File: src/rtl/hazard_arbiter_if.sv
// Bundle of pipeline hazard requests and controls exchanged between the
// mips_core pipeline (master) and the hazard arbiter (slave).
interface hazard_arbiter_if #(
    parameter int STAGES       = 5,
    parameter int NUM_REDIRECT = 2,
    parameter int PC_W         = 32,
    parameter int CNT_W        = 16,
    parameter int SIDX_W       = $clog2(STAGES)
);
    logic [STAGES-1:0]              stage_stall_req;
    logic [STAGES-1:0]              stage_flush_req;
    logic [NUM_REDIRECT-1:0]        redir_valid;
    logic [NUM_REDIRECT*SIDX_W-1:0] redir_src;
    logic [NUM_REDIRECT*PC_W-1:0]   redir_target;
    logic                           load_pc_ready;
    logic                           cnt_clear;
    logic [STAGES-1:0]              hc_stall;
    logic [STAGES-1:0]              hc_flush;
    logic                           load_pc_we;
    logic [PC_W-1:0]                load_pc_new_pc;
    logic                           redirect_pending;
    logic [STAGES*CNT_W-1:0]        stall_cnt;
    logic [STAGES*CNT_W-1:0]        flush_cnt;
    logic                           wdog_trip;

    modport master (
        output stage_stall_req, stage_flush_req, redir_valid, redir_src, redir_target,
               load_pc_ready, cnt_clear,
        input  hc_stall, hc_flush, load_pc_we, load_pc_new_pc, redirect_pending,
               stall_cnt, flush_cnt, wdog_trip
    );

    modport slave (
        input  stage_stall_req, stage_flush_req, redir_valid, redir_src, redir_target,
               load_pc_ready, cnt_clear,
        output hc_stall, hc_flush, load_pc_we, load_pc_new_pc, redirect_pending,
               stall_cnt, flush_cnt, wdog_trip
    );
endinterface

File: src/rtl/hazard_arbiter.sv
// Pipeline hazard controller: stall/flush generation, oldest-first branch
// redirect arbitration with a pending-redirect holding register, event counters and a stall watchdog.
module hazard_arbiter #(
    parameter int STAGES       = 5,
    parameter int NUM_REDIRECT = 2,
    parameter int DELAY_SLOTS  = 1,
    parameter int PC_W         = 32,
    parameter int CNT_W        = 16,
    parameter int WDOG_LIMIT   = 1024,
    parameter int SIDX_W       = $clog2(STAGES)
) (
    input  logic             clk,
    input  logic             rst_n,
    hazard_arbiter_if.slave  bus
);
    localparam int WD_W = $clog2(WDOG_LIMIT + 1);
    localparam logic [CNT_W-1:0] CNT_MAX = {CNT_W{1'b1}};
    localparam logic [CNT_W-1:0] CNT_ONE = {{(CNT_W-1){1'b0}}, 1'b1};
    localparam logic [WD_W-1:0]  WD_LIM  = WD_W'(WDOG_LIMIT);
    localparam logic [WD_W-1:0]  WD_ONE  = {{(WD_W-1){1'b0}}, 1'b1};

    logic                    acc_s;
    int                      win_idx_s;
    int                      src_idx_s;
    int                      kill_hi_s;
    logic                    blk_s;
    logic                    any_s;
    logic [PC_W-1:0]         win_tgt_s;
    logic [STAGES-1:0]       kill_s;
    logic [STAGES-1:0]       req_eff_s;
    logic [STAGES-1:0]       stall_s;
    logic [STAGES-1:0]       flush_s;
    logic                    issue_ok_s;
    logic                    cand_valid_s;
    logic [PC_W-1:0]         cand_pc_s;
    logic                    pc_we_s;
    logic [PC_W-1:0]         pc_new_s;

    logic                    pend_valid_r;
    logic [PC_W-1:0]         pend_pc_r;
    logic [STAGES*CNT_W-1:0] stall_cnt_r;
    logic [STAGES*CNT_W-1:0] flush_cnt_r;
    logic [WD_W-1:0]         wdog_cnt_r;
    logic                    wdog_trip_r;

    function automatic logic [CNT_W-1:0] sat_inc(input logic [CNT_W-1:0] v, input logic en);
        return (en && (v != CNT_MAX)) ? v + CNT_ONE : v;
    endfunction

    // Redirect arbitration, kill range, stall propagation and PC load decision
    always_comb begin
        acc_s     = 1'b0;
        win_idx_s = 0;
        src_idx_s = 0;
        blk_s     = 1'b0;
        win_tgt_s = '0;
        for (int r = 0; r < NUM_REDIRECT; r++) begin
            src_idx_s = int'(bus.redir_src[r*SIDX_W +: SIDX_W]);
            blk_s     = 1'b0;
            for (int j = 0; j < STAGES; j++) begin
                blk_s = blk_s | (bus.stage_stall_req[j] && (j > src_idx_s));
            end
            // Strict compare keeps the lowest-numbered source on equal stage index
            if (bus.redir_valid[r] && !blk_s && (!acc_s || (src_idx_s > win_idx_s))) begin
                acc_s     = 1'b1;
                win_idx_s = src_idx_s;
                win_tgt_s = bus.redir_target[r*PC_W +: PC_W];
            end else begin
                acc_s     = acc_s;
            end
        end

        kill_hi_s = win_idx_s - DELAY_SLOTS;
        for (int j = 0; j < STAGES; j++) begin
            kill_s[j]    = acc_s && (j <= kill_hi_s);
            req_eff_s[j] = bus.stage_stall_req[j] & ~kill_s[j];
            flush_s[j]   = (j >= 1) && (kill_s[j] || bus.stage_flush_req[j]);
        end

        any_s = 1'b0;
        for (int i = STAGES - 1; i >= 0; i--) begin
            any_s      = any_s | req_eff_s[i];
            stall_s[i] = any_s;
        end

        issue_ok_s   = bus.load_pc_ready && (req_eff_s[STAGES-1:1] == '0);
        cand_valid_s = acc_s || pend_valid_r;
        cand_pc_s    = acc_s ? win_tgt_s : pend_pc_r;
        pc_we_s      = 1'b0;
        pc_new_s     = '0;
        if (cand_valid_s) begin
            if (issue_ok_s) begin
                pc_we_s    = 1'b1;
                pc_new_s   = cand_pc_s;
                stall_s[0] = 1'b0;
            end else begin
                // Hold the PC and bubble IF/ID so no wrong-path fetch slips in
                stall_s[0] = 1'b1;
                flush_s[1] = 1'b1;
            end
        end else begin
            pc_we_s  = 1'b0;
            pc_new_s = '0;
        end
    end

    // Pending redirect register; a fresh acceptance always replaces the held one
    always_ff @(posedge clk or negedge rst_n) begin
        if (!rst_n) begin
            pend_valid_r <= 1'b0;
            pend_pc_r    <= '0;
        end else if (cand_valid_s && !issue_ok_s) begin
            pend_valid_r <= 1'b1;
            pend_pc_r    <= cand_pc_s;
        end else if (cand_valid_s) begin
            pend_valid_r <= 1'b0;
            pend_pc_r    <= '0;
        end else begin
            pend_valid_r <= pend_valid_r;
            pend_pc_r    <= pend_pc_r;
        end
    end

    // Saturating per-register stall and effective-flush counters
    always_ff @(posedge clk or negedge rst_n) begin
        if (!rst_n) begin
            stall_cnt_r <= '0;
            flush_cnt_r <= '0;
        end else if (bus.cnt_clear) begin
            stall_cnt_r <= '0;
            flush_cnt_r <= '0;
        end else begin
            for (int i = 0; i < STAGES; i++) begin
                stall_cnt_r[i*CNT_W +: CNT_W] <= sat_inc(stall_cnt_r[i*CNT_W +: CNT_W], stall_s[i]);
                flush_cnt_r[i*CNT_W +: CNT_W] <= sat_inc(flush_cnt_r[i*CNT_W +: CNT_W],
                                                         flush_s[i] & ~stall_s[i]);
            end
        end
    end

    // Stall watchdog: consecutive cycles with any effective stall request
    always_ff @(posedge clk or negedge rst_n) begin
        if (!rst_n) begin
            wdog_cnt_r  <= '0;
            wdog_trip_r <= 1'b0;
        end else if (|req_eff_s) begin
            wdog_cnt_r  <= (wdog_cnt_r == WD_LIM) ? wdog_cnt_r : wdog_cnt_r + WD_ONE;
            wdog_trip_r <= wdog_trip_r | (wdog_cnt_r >= (WD_LIM - WD_ONE));
        end else begin
            wdog_cnt_r  <= '0;
            wdog_trip_r <= wdog_trip_r;
        end
    end

    assign bus.hc_stall         = stall_s;
    assign bus.hc_flush         = flush_s;
    assign bus.load_pc_we       = pc_we_s;
    assign bus.load_pc_new_pc   = pc_new_s;
    assign bus.redirect_pending = pend_valid_r;
    assign bus.stall_cnt        = stall_cnt_r;
    assign bus.flush_cnt        = flush_cnt_r;
    assign bus.wdog_trip        = wdog_trip_r;
endmodule

File: src/flat_wrapper.sv
// flat-port wrapper written by rule: the top's interface ports become plain ports
module hazard_arbiter_flat 
#(
    parameter int STAGES       = 5,
    parameter int NUM_REDIRECT = 2,
    parameter int DELAY_SLOTS  = 1,
    parameter int PC_W         = 32,
    parameter int CNT_W        = 16,
    parameter int WDOG_LIMIT   = 1024,
    parameter int SIDX_W       = $clog2(STAGES)
)
  (clk, rst_n, bus_stage_stall_req, bus_stage_flush_req, bus_redir_valid, bus_redir_src, bus_redir_target, bus_load_pc_ready, bus_cnt_clear, bus_hc_stall, bus_hc_flush, bus_load_pc_we, bus_load_pc_new_pc, bus_redirect_pending, bus_stall_cnt, bus_flush_cnt, bus_wdog_trip);
  hazard_arbiter_if #(.STAGES(STAGES), .NUM_REDIRECT(NUM_REDIRECT), .PC_W(PC_W), .CNT_W(CNT_W), .SIDX_W(SIDX_W)) bus_i ();
  input  logic clk;
  input  logic rst_n;
  input wire logic [$bits(bus_i.stage_stall_req)-1:0] bus_stage_stall_req;
  input wire logic [$bits(bus_i.stage_flush_req)-1:0] bus_stage_flush_req;
  input wire logic [$bits(bus_i.redir_valid)-1:0] bus_redir_valid;
  input wire logic [$bits(bus_i.redir_src)-1:0] bus_redir_src;
  input wire logic [$bits(bus_i.redir_target)-1:0] bus_redir_target;
  input wire logic [$bits(bus_i.load_pc_ready)-1:0] bus_load_pc_ready;
  input wire logic [$bits(bus_i.cnt_clear)-1:0] bus_cnt_clear;
  output wire logic [$bits(bus_i.hc_stall)-1:0] bus_hc_stall;
  output wire logic [$bits(bus_i.hc_flush)-1:0] bus_hc_flush;
  output wire logic [$bits(bus_i.load_pc_we)-1:0] bus_load_pc_we;
  output wire logic [$bits(bus_i.load_pc_new_pc)-1:0] bus_load_pc_new_pc;
  output wire logic [$bits(bus_i.redirect_pending)-1:0] bus_redirect_pending;
  output wire logic [$bits(bus_i.stall_cnt)-1:0] bus_stall_cnt;
  output wire logic [$bits(bus_i.flush_cnt)-1:0] bus_flush_cnt;
  output wire logic [$bits(bus_i.wdog_trip)-1:0] bus_wdog_trip;
  assign bus_i.stage_stall_req = bus_stage_stall_req;
  assign bus_i.stage_flush_req = bus_stage_flush_req;
  assign bus_i.redir_valid = bus_redir_valid;
  assign bus_i.redir_src = bus_redir_src;
  assign bus_i.redir_target = bus_redir_target;
  assign bus_i.load_pc_ready = bus_load_pc_ready;
  assign bus_i.cnt_clear = bus_cnt_clear;
  assign bus_hc_stall = bus_i.hc_stall;
  assign bus_hc_flush = bus_i.hc_flush;
  assign bus_load_pc_we = bus_i.load_pc_we;
  assign bus_load_pc_new_pc = bus_i.load_pc_new_pc;
  assign bus_redirect_pending = bus_i.redirect_pending;
  assign bus_stall_cnt = bus_i.stall_cnt;
  assign bus_flush_cnt = bus_i.flush_cnt;
  assign bus_wdog_trip = bus_i.wdog_trip;
  hazard_arbiter #(.STAGES(STAGES), .NUM_REDIRECT(NUM_REDIRECT), .DELAY_SLOTS(DELAY_SLOTS), .PC_W(PC_W), .CNT_W(CNT_W), .WDOG_LIMIT(WDOG_LIMIT), .SIDX_W(SIDX_W)) u_core (.clk(clk), .rst_n(rst_n), .bus(bus_i));
endmodule
File: config.mk
export PLATFORM = ihp-sg13g2
export DESIGN_NAME = hazard_arbiter_flat
export DESIGN_NICKNAME = d
export VERILOG_FILES = /design/src/rtl/hazard_arbiter_if.sv /design/src/rtl/hazard_arbiter.sv /design/src/flat_wrapper.sv
export SDC_FILE = /design/constraint.sdc
export NUM_CORES = 1
export LEC_CHECK = 0
export ABC_AREA = 1
export BUFFER_PORTS_ARGS = -buffer_cell sg13g2_buf_2
export CAP_MARGIN = 5
export CORE_UTILIZATION = 54
export DETAILED_ROUTE_END_ITERATION = 8
export MAX_ROUTING_LAYER = Metal4
export PLACE_DENSITY_LB_ADDON = 0.3
export SYNTH_ARGS = -nofsm -noshare
export SYNTH_HDL_FRONTEND = slang
export SYNTH_SLANG_ARGS = --single-unit
File: constraint.sdc
create_clock -name clk -period 2.7 [get_ports clk]
set_clock_uncertainty 0.05 [all_clocks]
set_input_delay 0.27 -clock clk [delete_from_list [all_inputs] [get_ports clk]]
set_output_delay 0.27 -clock clk [all_outputs]
set_load 0.01 [all_outputs]
==> flow_metrics.env, run 1 <==
export IMPL_synth_top_cells_by_count="nor2_1 (218), dfrbpq_1 (189), nand2_1 (147)"
export IMPL_yosysTopAreaCell="dfrbpq_1"
export IMPL_startpoint_type="primary input"
export IMPL_slew_headroom_pct=88.7
export IMPL_routed_wirelength_um=41400
export IMPL_p_total_w=0.00735
export IMPL_hold_class="primary input to asynchronous set/reset pin"
export IMPL_synth_top_area_share_pct=50.7
export IMPL_num_vias=9401
export IMPL_crit_path_end_kind="output port"
export IMPL_grt_max_degree=17
export IMPL_top_layer_used="Metal4"
export IMPL_outcome="finished with violations"
export IMPL_num_antenna_cells=0
export IMPL_synth_cell_types=32
export IMPL_clock_sinks=189
export IMPL_finalMaxSlewViolations=0
export IMPL_nets=1704
export IMPL_numPortBuffers=272
export IMPL_max_freq_mhz=399
export IMPL_yosysMostFrequentCell="nor2_1"
export IMPL_cts_hold_buffers=0
export IMPL_die_area_sq_um=47900
export IMPL_dp_cells=1566
export IMPL_wl_metal2_um=21900
export IMPL_ys_top_cells_by_area="dfrbpq_1 (51%), nor2_1 (8.7%), nor3_1 (6.0%), nand2_1 (5.8%), nor2b_1 (4.2%)"
export IMPL_min_period_ns=2.51
export IMPL_synth_comb_area_leader="simple AND/OR/NAND/NOR gates"
export IMPL_synthMuxAreaShare_pct=0
export IMPL_dieWidth_um=219
export IMPL_dpl_hpwl_um=33600
export IMPL_core_area_sq_um=33300
export IMPL_r2r_setup_slack_ns=0.26
export IMPL_crit_type="primary input to output port"
export IMPL_seq_area_frac_synth_pct=50.7
export IMPL_worst_pin_slew_ns=0.283
export IMPL_wl_metal3_um=18500
export IMPL_avgSynthCellArea_sq_um=14.8
export IMPL_routabilityCongestion=0.675
export IMPL_cts_buffers_inserted=49
export IMPL_antenna_found_initial=0
export IMPL_vdd_drop_max_mv=5.42
export IMPL_synth_xor_area_share_pct=0.159
export IMPL_gr_total_overflow=0
export IMPL_post_route_period_util_pct=92.9
export IMPL_p_per_area_nw_per_um2=327
export IMPL_power_leakage_nw=822
export IMPL_fp_dieH_um=219
export IMPL_ys_flop_type="dfrbpq_1"
export IMPL_cp_data_required_time_ns=2.38
export IMPL_io_pins=291
export IMPL_layout_cells_non_filler=1619
export IMPL_drt_iter0_markers=479
export IMPL_fillers=1620
export IMPL_crit_arrival_ns=2.19
export IMPL_synth_seq_cells=189
export IMPL_cts_path_max_buffers=3
export IMPL_first_pass_iters=5
export IMPL_finalHoldViolations=0
export IMPL_syn_area_sq_um=18300
export IMPL_grt_pass1_wl_um=64300
export IMPL_placementRows=48
export IMPL_ys_warn_count=1
export IMPL_netlist_instances=1238
export IMPL_gr_usage_all_layers_pct=15.6
export IMPL_clk_pin_slew_ns=0.03
export IMPL_violations="fanout limit"
export IMPL_clockRootBuffer="buf_8"
export IMPL_setup_viol=0
export IMPL_synthSimpleGateAreaFrac_pct=33.6
export IMPL_grt_pass1_vias=9661
export IMPL_metal4WireLength_um=965
export IMPL_drv_fanout=1
export IMPL_synth_compound_area_share_pct=7.39
export IMPL_crit_path_max_fanout=8
export IMPL_drv_cap=0
export IMPL_cts_tree="built"
export IMPL_post_drt_wl_per_cell_um=25.6
export IMPL_drive_gt1_share_pct=25.3
export IMPL_area_delta_synth_final_pct=22.8
export IMPL_taps=0
export IMPL_drcViolationCount=0
export IMPL_start_util_pct=54.9
export IMPL_clock_latency_ns=0.37
export IMPL_vias_per_cell=5.81
export IMPL_ant_nets=0
export IMPL_ctsHtreeMaxLevel=5
## cell families after synthesis
kind of cell / count (synthesis)
AO/OA/AOI/OAI: 126
XOR/XNOR: 2
buffers and inverters: 191
flip-flops: 189
other: 1
AND/OR/NAND/NOR: 729
## area by class of cell
| cell class | instances | area [sq um] | area share (%) |
|---|---|---|---|
| clock inverters | 3 | 16.3 | 0.0728 |
| clock buffers | 49 | 1500 | 6.70 |
| repair buffers | 384 | 3320 | 14.8 |
| tie cells | 17 | 123 | 0.550 |
| inverters | 120 | 699 | 3.11 |
| flip-flops and latches | 189 | 9260 | 41.3 |
| multi-input cells | 857 | 7520 | 33.5 |
## worst max-delay path: stages
cell,delay [ns]
buf_2,0.08
inv_4,0.03
nand2_2,0.04
nand2_1,0.03
nand2b_1,0.06
nand2_2,0.05
nand2_2,0.08
nand2_2,0.07
nand2_1,0.07
nand2_2,0.04
nand2_2,0.06
nand2_2,0.04
nand2_2,0.05
a21oi_2,0.12
buf_1,0.20
nor2_1,0.06
inv_1,0.05
buf_1,0.17
buf_1,0.20
nor2b_1,0.06
a221oi_1,0.16
nor2_1,0.09
buf_2,0.10
## routing by layer
metal	track usage (%)	vias up
Metal1	-	4939
Metal4	0.0368	0
Metal5	-	-
Metal3	17.9	169
Metal2	28.2	4293
## sequential cells by signal (all words and copies together), names as in the netlist
register	flops
u_core.bus.flush_cnt	64
u_core.bus.redirect_pending	1
u_core.bus.stall_cnt	80
u_core.bus.wdog_trip	1
u_core.pend_pc_r	32
u_core.wdog_cnt_r	11
## report_power, final
group | total [W] | switching, W | internal (W)
combinational | 0.000636 | 0.000382 | 0.000253
clock | 0.00262 | 0.000856 | 0.00176
sequential | 0.00409 | 0.0000714 | 0.00402
total | 0.00735 | 0.00131 | 0.00604
## cells in the final DEF, fill, tap and decap left out, drive strengths merged
cell type | synthesis | layout
nor4 | 3 | 3
nor3 | 122 | 122
nor2 | 221 | 221
dfrbpq | 189 | 189
nand2b | 6 | 6
nand2 | 189 | 189
and2 | 2 | 2
buf | 68 | 433
a221oi | 34 | 34
nand4 | 12 | 12
xor2 | 1 | 1
a21oi | 42 | 42
o21ai | 50 | 50
tielo | 1 | 17
nand3 | 71 | 71
xnor2 | 1 | 1
nor2b | 91 | 91
inv | 120 | 123
nand3b | 3 | 3
and3 | 9 | 9
## what timing repair did
action	in CTS	in global routing
setup buffers	0	1
resized for setup	0	9
setup endpoints to repair	0	43
## final timing paths
kind | startpoint | endpoint | cells past startpoint
max in group asynchronous | rst_n | u_core.pend_pc_r[31]$_DFFE_PN0P_ | 5
min in group clk | bus_redir_target[30] | u_core.pend_pc_r[30]$_DFFE_PN0P_ | 3
hold reg to reg | u_core.wdog_cnt_r[0]$_DFFE_PN0P_ | u_core.wdog_cnt_r[0]$_DFFE_PN0P_ | 1
setup reg to reg | u_core.bus.stall_cnt[0]$_DFFE_PN0P_ | u_core.bus.stall_cnt[7]$_DFFE_PN0P_ | 32
setup / recovery | bus_redir_src[1] | bus_load_pc_new_pc[19] | 23
hold / removal | rst_n | u_core.bus.stall_cnt[8]$_DFFE_PN0P_ | 1
## through the flow
stage          instance area, sq um  TNS, ns  utilization [%]  setup slack, ns  hold slack (ns)
6_report                      22400        0             67.4            0.193           0.0770
3_5_place_dp                  20900        0             62.8            0.102            0.226
4_1_cts                       22400        0             67.3           0.0925           0.0553
5_1_grt                       22400  -0.0342             67.4         -0.00848           0.0717
2_1_floorplan                 18400        0                -            0.515            0.201
3_3_place_gp                  20900        0             62.8            0.179            0.217
(Power assumes the default switching activity.)
==> run 2: changes to the inputs <==
- CORE_ASPECT_RATIO: not set -> 1.2
- PLACE_DENSITY: not set -> 0.89
- PLACE_DENSITY_LB_ADDON: 0.3 -> not set
- SETUP_SLACK_MARGIN: not set -> 0.4
==> run 2 against run 1 <==
The run still ends with fanout limit unresolved. Setup slack better by 0.0048 ns. Core utilization up 5.4 points. Critical endpoint is now bus_load_pc_new_pc[9]. First-iteration DRC count up 66%. Final area up 6.9%. Clock power about the same. Die area up 0.11%. Clock-buffer cell count unchanged. Sequential power about the same. Critical path depth up 1. Power up 1.8%.
==> flow_metrics.env, run 2 (synthesis results as in run 1) <==
export IMPL_reg2reg_from="u_core.bus.stall_cnt[1]$_DFFE_PN0P_"
export IMPL_outcome="finished with violations"
export IMPL_fillers=1476
export IMPL_gr_usage_all_layers_pct=16.0
export IMPL_critPathCapture="bus_load_pc_new_pc[9]"
export IMPL_clockRootBuffer="buf_8"
export IMPL_multi_input_area_sq_um=7790
export IMPL_clk_pin_slew_ns=0.03
export IMPL_dieWidth_um=203
export IMPL_grt_max_degree=17
export IMPL_drt_iter0_markers=793
export IMPL_ant_nets=0
export IMPL_dpl_hpwl_um=32700
export IMPL_routabilityCongestion=0.751
export IMPL_die_area_sq_um=48000
export IMPL_vdd_drop_max_mv=4.71
export IMPL_regArea_sq_um=9270
export IMPL_finalHoldViolations=0
export IMPL_violations="fanout limit"
export IMPL_grt_pass1_wl_um=64700
export IMPL_crit_arrival_ns=2.18
export IMPL_layout_cells_non_filler=1725
export IMPL_cp_data_required_time_ns=2.38
export IMPL_worst_pin_slew_ns=0.267
export IMPL_pre_cts_ws_ns=0.0704
export IMPL_metal4WireLength_um=2230
export IMPL_drive_gt1_share_pct=29.7
export IMPL_r2r_end="u_core.bus.stall_cnt[13]$_DFFE_PN0P_"
export IMPL_gr_total_overflow=0
export IMPL_layout_common_cells="buf_2 (279), dfrbpq_1 (184), buf_1 (182), nor2_1 (180), nand2_1 (128)"
export IMPL_fp_dieH_um=237
export IMPL_slew_headroom_pct=89.3
export IMPL_numPortBuffers=272
export IMPL_fin_setup_tns_ns=0
export IMPL_core_area_sq_um=32900
export IMPL_clock_latency_ns=0.37
export IMPL_vias_per_cell=5.85
export IMPL_setup_slack_ns=0.197
export IMPL_finalMaxSlewViolations=0
export IMPL_grt_pass1_vias=9668
export IMPL_layout_commonest_cell="buf_2"
export IMPL_cts_path_max_buffers=3
export IMPL_max_freq_mhz=400
export IMPL_post_route_period_util_pct=92.7
export IMPL_routed_wirelength_um=43600
export IMPL_hold_class="primary input to register"
export IMPL_io_pins=291
export IMPL_startpoint_type="primary input"
export IMPL_nets=1810
export IMPL_taps=0
export IMPL_drcViolationCount=0
export IMPL_post_drt_wl_per_cell_um=25.3
export IMPL_drv_cap=0
export IMPL_clock_sinks=189
export IMPL_drv_fanout=1
export IMPL_worstHoldStart="bus_cnt_clear"
export IMPL_cts_buffers_inserted=49
export IMPL_p_per_area_nw_per_um2=312
export IMPL_rsz0062_at_grt="yes"
export IMPL_placementRows=52
export IMPL_power_leakage_nw=737
export IMPL_crit_path_max_fanout=7
export IMPL_start_util_pct=55.5
export IMPL_crit_type="primary input to output port"
export IMPL_first_pass_iters=5
export IMPL_crit_path_start="bus_stage_stall_req[2]"
export IMPL_wl_metal2_um=23500
export IMPL_r2r_setup_slack_ns=0.52
export IMPL_area_delta_synth_final_pct=31.3
export IMPL_largest_register_ffs=80
export IMPL_dp_cells=1568
export IMPL_wl_metal3_um=17900
export IMPL_num_vias=10100
export IMPL_cts_tree="built"
export IMPL_r2r_cells=31
export IMPL_setup_viol=0
export IMPL_antenna_found_initial=0
export IMPL_min_period_ns=2.50
export IMPL_crit_path_end_kind="output port"
export IMPL_num_antenna_cells=0
export IMPL_ctsHtreeMaxLevel=5
## run 2: cell types whose count changed in the layout (fill, tap and decap cells not counted), sizes merged
cell	change
buf	+106
## run 2: layout make-up
class / count / share of cell area (%)
Clock buffer: 49 / 6.27
Clock inverter: 3 / 0.0681
Inverter: 120 / 3.06
Multi-Input combinational cell: 857 / 32.5
Sequential cell: 189 / 38.6
Tie cell: 17 / 0.514
Timing Repair Buffer: 490 / 19.0
## run 2: through the flow
step                utilization [%]  area, sq um  total power, W  hold slack (ns)
floorplan                         -        18400         0.00450            0.201
global placement               63.5        20900         0.00472            0.216
detailed placement             63.5        20900         0.00474            0.218
CTS                            70.5        23200         0.00742           0.0865
global route                   72.9        24000         0.00769           0.0905
finish                         72.9        24000         0.00748            0.110
## run 2: worst min-delay path by stage
stage                                      endpoint  slack, ns  depth (start not counted)
4_1_cts            u_core.pend_pc_r[28]$_DFFE_PN0P_       0.09                          3
5_1_grt        u_core.bus.stall_cnt[27]$_DFFE_PN0P_       0.09                          4
2_1_floorplan      u_core.wdog_cnt_r[0]$_DFFE_PN0P_       0.20                          1
3_5_place_dp       u_core.wdog_cnt_r[0]$_DFFE_PN0P_       0.22                          1
3_3_place_gp       u_core.wdog_cnt_r[0]$_DFFE_PN0P_       0.22                          1
6_report       u_core.bus.stall_cnt[23]$_DFFE_PN0P_       0.11                          4
## run 2: report_power, final
group | internal [W] | switching (W) | total, W
clock | 0.00176 | 0.000854 | 0.00261
combinational | 0.000345 | 0.000430 | 0.000776
sequential | 0.00403 | 0.0000632 | 0.00409
## run 2: layer usage
metal	track usage, %	part of all wire, %	up-vias
Metal5	-	0	-
Metal4	0.691	5.1	0
Metal3	16.7	41	299
Metal2	30.2	54	4626
Metal1	-	-	5164
## run 2: what timing repair did
item	4_1_cts	5_1_grt
hold buffers	0	0
endpoints found under the setup margin	67	145
setup buffers	49	56
pin swaps	18	28
endpoints found under the hold margin	0	0
resized for setup	75	68
## run 2: critical path, cell delays in order
cell and delay, ns:
buf_8 0.06, nor2_2 0.08, nor2b_2 0.04, nor2b_2 0.06, nand2_2 0.06, nand2_2 0.05
nand2_2 0.08, buf_1 0.08, buf_1 0.06, buf_1 0.06, buf_1 0.06, buf_1 0.07
nand2b_1 0.10, nand2_2 0.07, buf_1 0.08, nor2_1 0.05, nand2_1 0.09, nor2b_2 0.15
nand3_1 0.15, buf_8 0.15, buf_8 0.09, buf_16 0.07, nor2_2 0.05, buf_2 0.09
==> run 3: changes to the inputs <==
- CORE_UTILIZATION: 54 -> 55
- PLACE_DENSITY: 0.89 -> 0.91
- clock period: 2.7 -> 3 ns (I/O delays scaled with it)
==> run 3 against run 2 <==
The flow still finishes with violations (fanout limit). Final area shrank 4.1%. Clock-buffer cell count is the same. Worst hold slack better by 0.017 ns. Setup slack better by 0.27 ns. Power decreased by 11%. Critical path depth increased by 1. Sequential share of layout area rose by 1.6 points.
==> flow_metrics.env, run 3 (synthesis results as in run 1) <==
export IMPL_outcome="finished with violations"
export IMPL_violations="fanout limit"
export IMPL_placementRows=52
export IMPL_taps=0
export IMPL_clk_pin_slew_ns=0.03
export IMPL_crit_path_max_fanout=6
export IMPL_num_vias=9764
export IMPL_die_area_sq_um=47300
export IMPL_worst_pin_slew_ns=0.309
export IMPL_reg2reg_from="u_core.bus.stall_cnt[1]$_DFFE_PN0P_"
export IMPL_cts_hold_buffers=0
export IMPL_grt_pass1_wl_um=63900
export IMPL_setup_viol=0
export IMPL_crit_arrival_ns=2.18
export IMPL_numPortBuffers=272
export IMPL_area_delta_synth_final_pct=26.0
export IMPL_r2r_setup_slack_ns=0.55
export IMPL_vias_per_cell=5.88
export IMPL_drv_cap=0
export IMPL_grt_max_degree=17
export IMPL_max_freq_mhz=395
export IMPL_clock_sinks=189
export IMPL_clockRootBuffer="buf_8"
export IMPL_cts_tree="built"
export IMPL_grt_pass1_vias=9514
export IMPL_drv_fanout=1
export IMPL_finalHoldViolations=0
export IMPL_r2r_cells=33
export IMPL_cp_data_required_time_ns=2.65
export IMPL_layout_common_cells="buf_2 (283), nor2_1 (207), dfrbpq_1 (188), nand2_1 (143), buf_1 (128)"
export IMPL_crit_path_end_kind="output port"
export IMPL_first_pass_iters=5
export IMPL_hold_class="primary input to asynchronous set/reset pin"
export IMPL_p_int_w=0.00547
export IMPL_comb_power_share_pct=9.4
export IMPL_gr_usage_all_layers_pct=15.8
export IMPL_io_pins=291
export IMPL_critPathCapture="bus_hc_stall[0]"
export IMPL_drive_gt1_share_pct=26.7
export IMPL_p_clk_share_pct=35.4
export IMPL_r2r_end="u_core.bus.stall_cnt[13]$_DFFE_PN0P_"
export IMPL_fin_setup_tns_ns=0
export IMPL_gr_total_overflow=0
export IMPL_largest_register_ffs=80
export IMPL_ant_nets=0
export IMPL_finalMaxSlewViolations=0
export IMPL_drt_iter0_markers=707
export IMPL_cts_path_max_buffers=3
export IMPL_ctsHtreeMaxLevel=5
export IMPL_p_sw_w=0.00120
export IMPL_post_route_period_util_pct=84.4
export IMPL_routabilityCongestion=0.672
export IMPL_power_leakage_nw=765
export IMPL_num_antenna_cells=0
export IMPL_fp_dieH_um=235
export IMPL_routed_wirelength_um=43200
export IMPL_startpoint_type="primary input"
export IMPL_netSwitchingFraction_pct=18.1
export IMPL_clock_latency_ns=0.37
export IMPL_drcViolationCount=0
export IMPL_dieWidth_um=201
export IMPL_rsz0062_at_grt="yes"
export IMPL_cts_buffers_inserted=49
export IMPL_core_area_sq_um=32600
export IMPL_layout_commonest_cell="buf_2"
export IMPL_min_period_ns=2.53
export IMPL_nets=1746
export IMPL_dpl_hpwl_um=33800
export IMPL_post_route_util_pct=70.5
export IMPL_antenna_found_initial=0
export IMPL_slew_headroom_pct=87.7
export IMPL_p_seq_share_pct=55.2
export IMPL_vdd_drop_max_mv=10.4
export IMPL_crit_path_start="bus_redir_src[1]"
export IMPL_crit_type="primary input to output port"
export IMPL_post_drt_wl_per_cell_um=26.0
export IMPL_start_util_pct=56.0
export IMPL_p_per_area_nw_per_um2=290
run 3: critical path: stages:
cell and delay, ns:
buf_8 0.06, inv_4 0.03, nand2_2 0.03, nand2_1 0.03, nand2b_1 0.07, nand2_2 0.05
nand2_2 0.07, nand2_2 0.06, nor2_2 0.04, nor2_2 0.06, nand2_2 0.08, nand2_2 0.04
nand2_2 0.06, a21oi_2 0.14, nand2_1 0.10, nand2_2 0.07, nand2_2 0.06, nand3_1 0.05
nand3_1 0.11, nor2b_2 0.09, nand3_1 0.15, buf_1 0.10, buf_2 0.08, and2_2 0.14
buf_8 0.09
run 3: layout make-up:
cell class / instances / area (sq um)
inverters: 120 / 702
fillers: 1492 / 9630
clock buffers: 49 / 1500
multi-input cells: 857 / 7580
repair buffers: 426 / 3840
clock inverters: 3 / 16.3
flip-flops and latches: 189 / 9260
tie cells: 17 / 123
run 3: how the worst min path moves through the flow:
stage / startpoint / endpoint / slack, ns / cells past startpoint
after detailed placement: u_core.wdog_cnt_r[0]$_DFFE_PN0P_ / u_core.wdog_cnt_r[0]$_DFFE_PN0P_ / 0.22 / 1
final: rst_n / u_core.bus.stall_cnt[36]$_DFFE_PN0P_ / 0.13 / 1
after global placement: u_core.wdog_cnt_r[0]$_DFFE_PN0P_ / u_core.wdog_cnt_r[0]$_DFFE_PN0P_ / 0.21 / 1
after CTS: rst_n / u_core.bus.stall_cnt[36]$_DFFE_PN0P_ / 0.11 / 1
after global routing: rst_n / u_core.bus.flush_cnt[19]$_DFFE_PN0P_ / 0.11 / 1
after floorplan: u_core.wdog_cnt_r[0]$_DFFE_PN0P_ / u_core.wdog_cnt_r[0]$_DFFE_PN0P_ / 0.20 / 1
run 3: timing repair:
item | in CTS | in global routing
pin swaps | 3 | 16
gates resized for setup | 6 | 51
endpoints found under the hold margin | 0 | 0
endpoints found under the setup margin | 40 | 62
setup buffers | 8 | 42
run 3: layer usage:
layer	global-route usage, %	routed length (um)	part of all wire (%)
Metal2	29.5	23300	54
Metal4	1.11	2090	4.8
Metal3	16.6	17800	41
Metal5	-	0	0
run 3: power by group through the flow:
stage	sequential, W	combinational (W)	clock (W)
floorplan	0.00370	0.000349	0
global placement	0.00370	0.000543	0
detailed placement	0.00371	0.000559	0
CTS	0.00368	0.000570	0.00238
global route	0.00369	0.000683	0.00249
finish	0.00368	0.000626	0.00236
run 3: through the flow:
step	total power (W)	hold slack, ns	worst slack [ns]	area [sq um]	instances
after floorplan	0.00405	0.201	0.755	18400	1254
after global placement	0.00425	0.215	0.270	20800	1559
after detailed placement	0.00427	0.217	0.131	20800	1559
after CTS	0.00663	0.105	0.393	22400	1619
after global routing	0.00686	0.106	0.353	23000	1661
final	0.00667	0.127	0.467	23000	1661
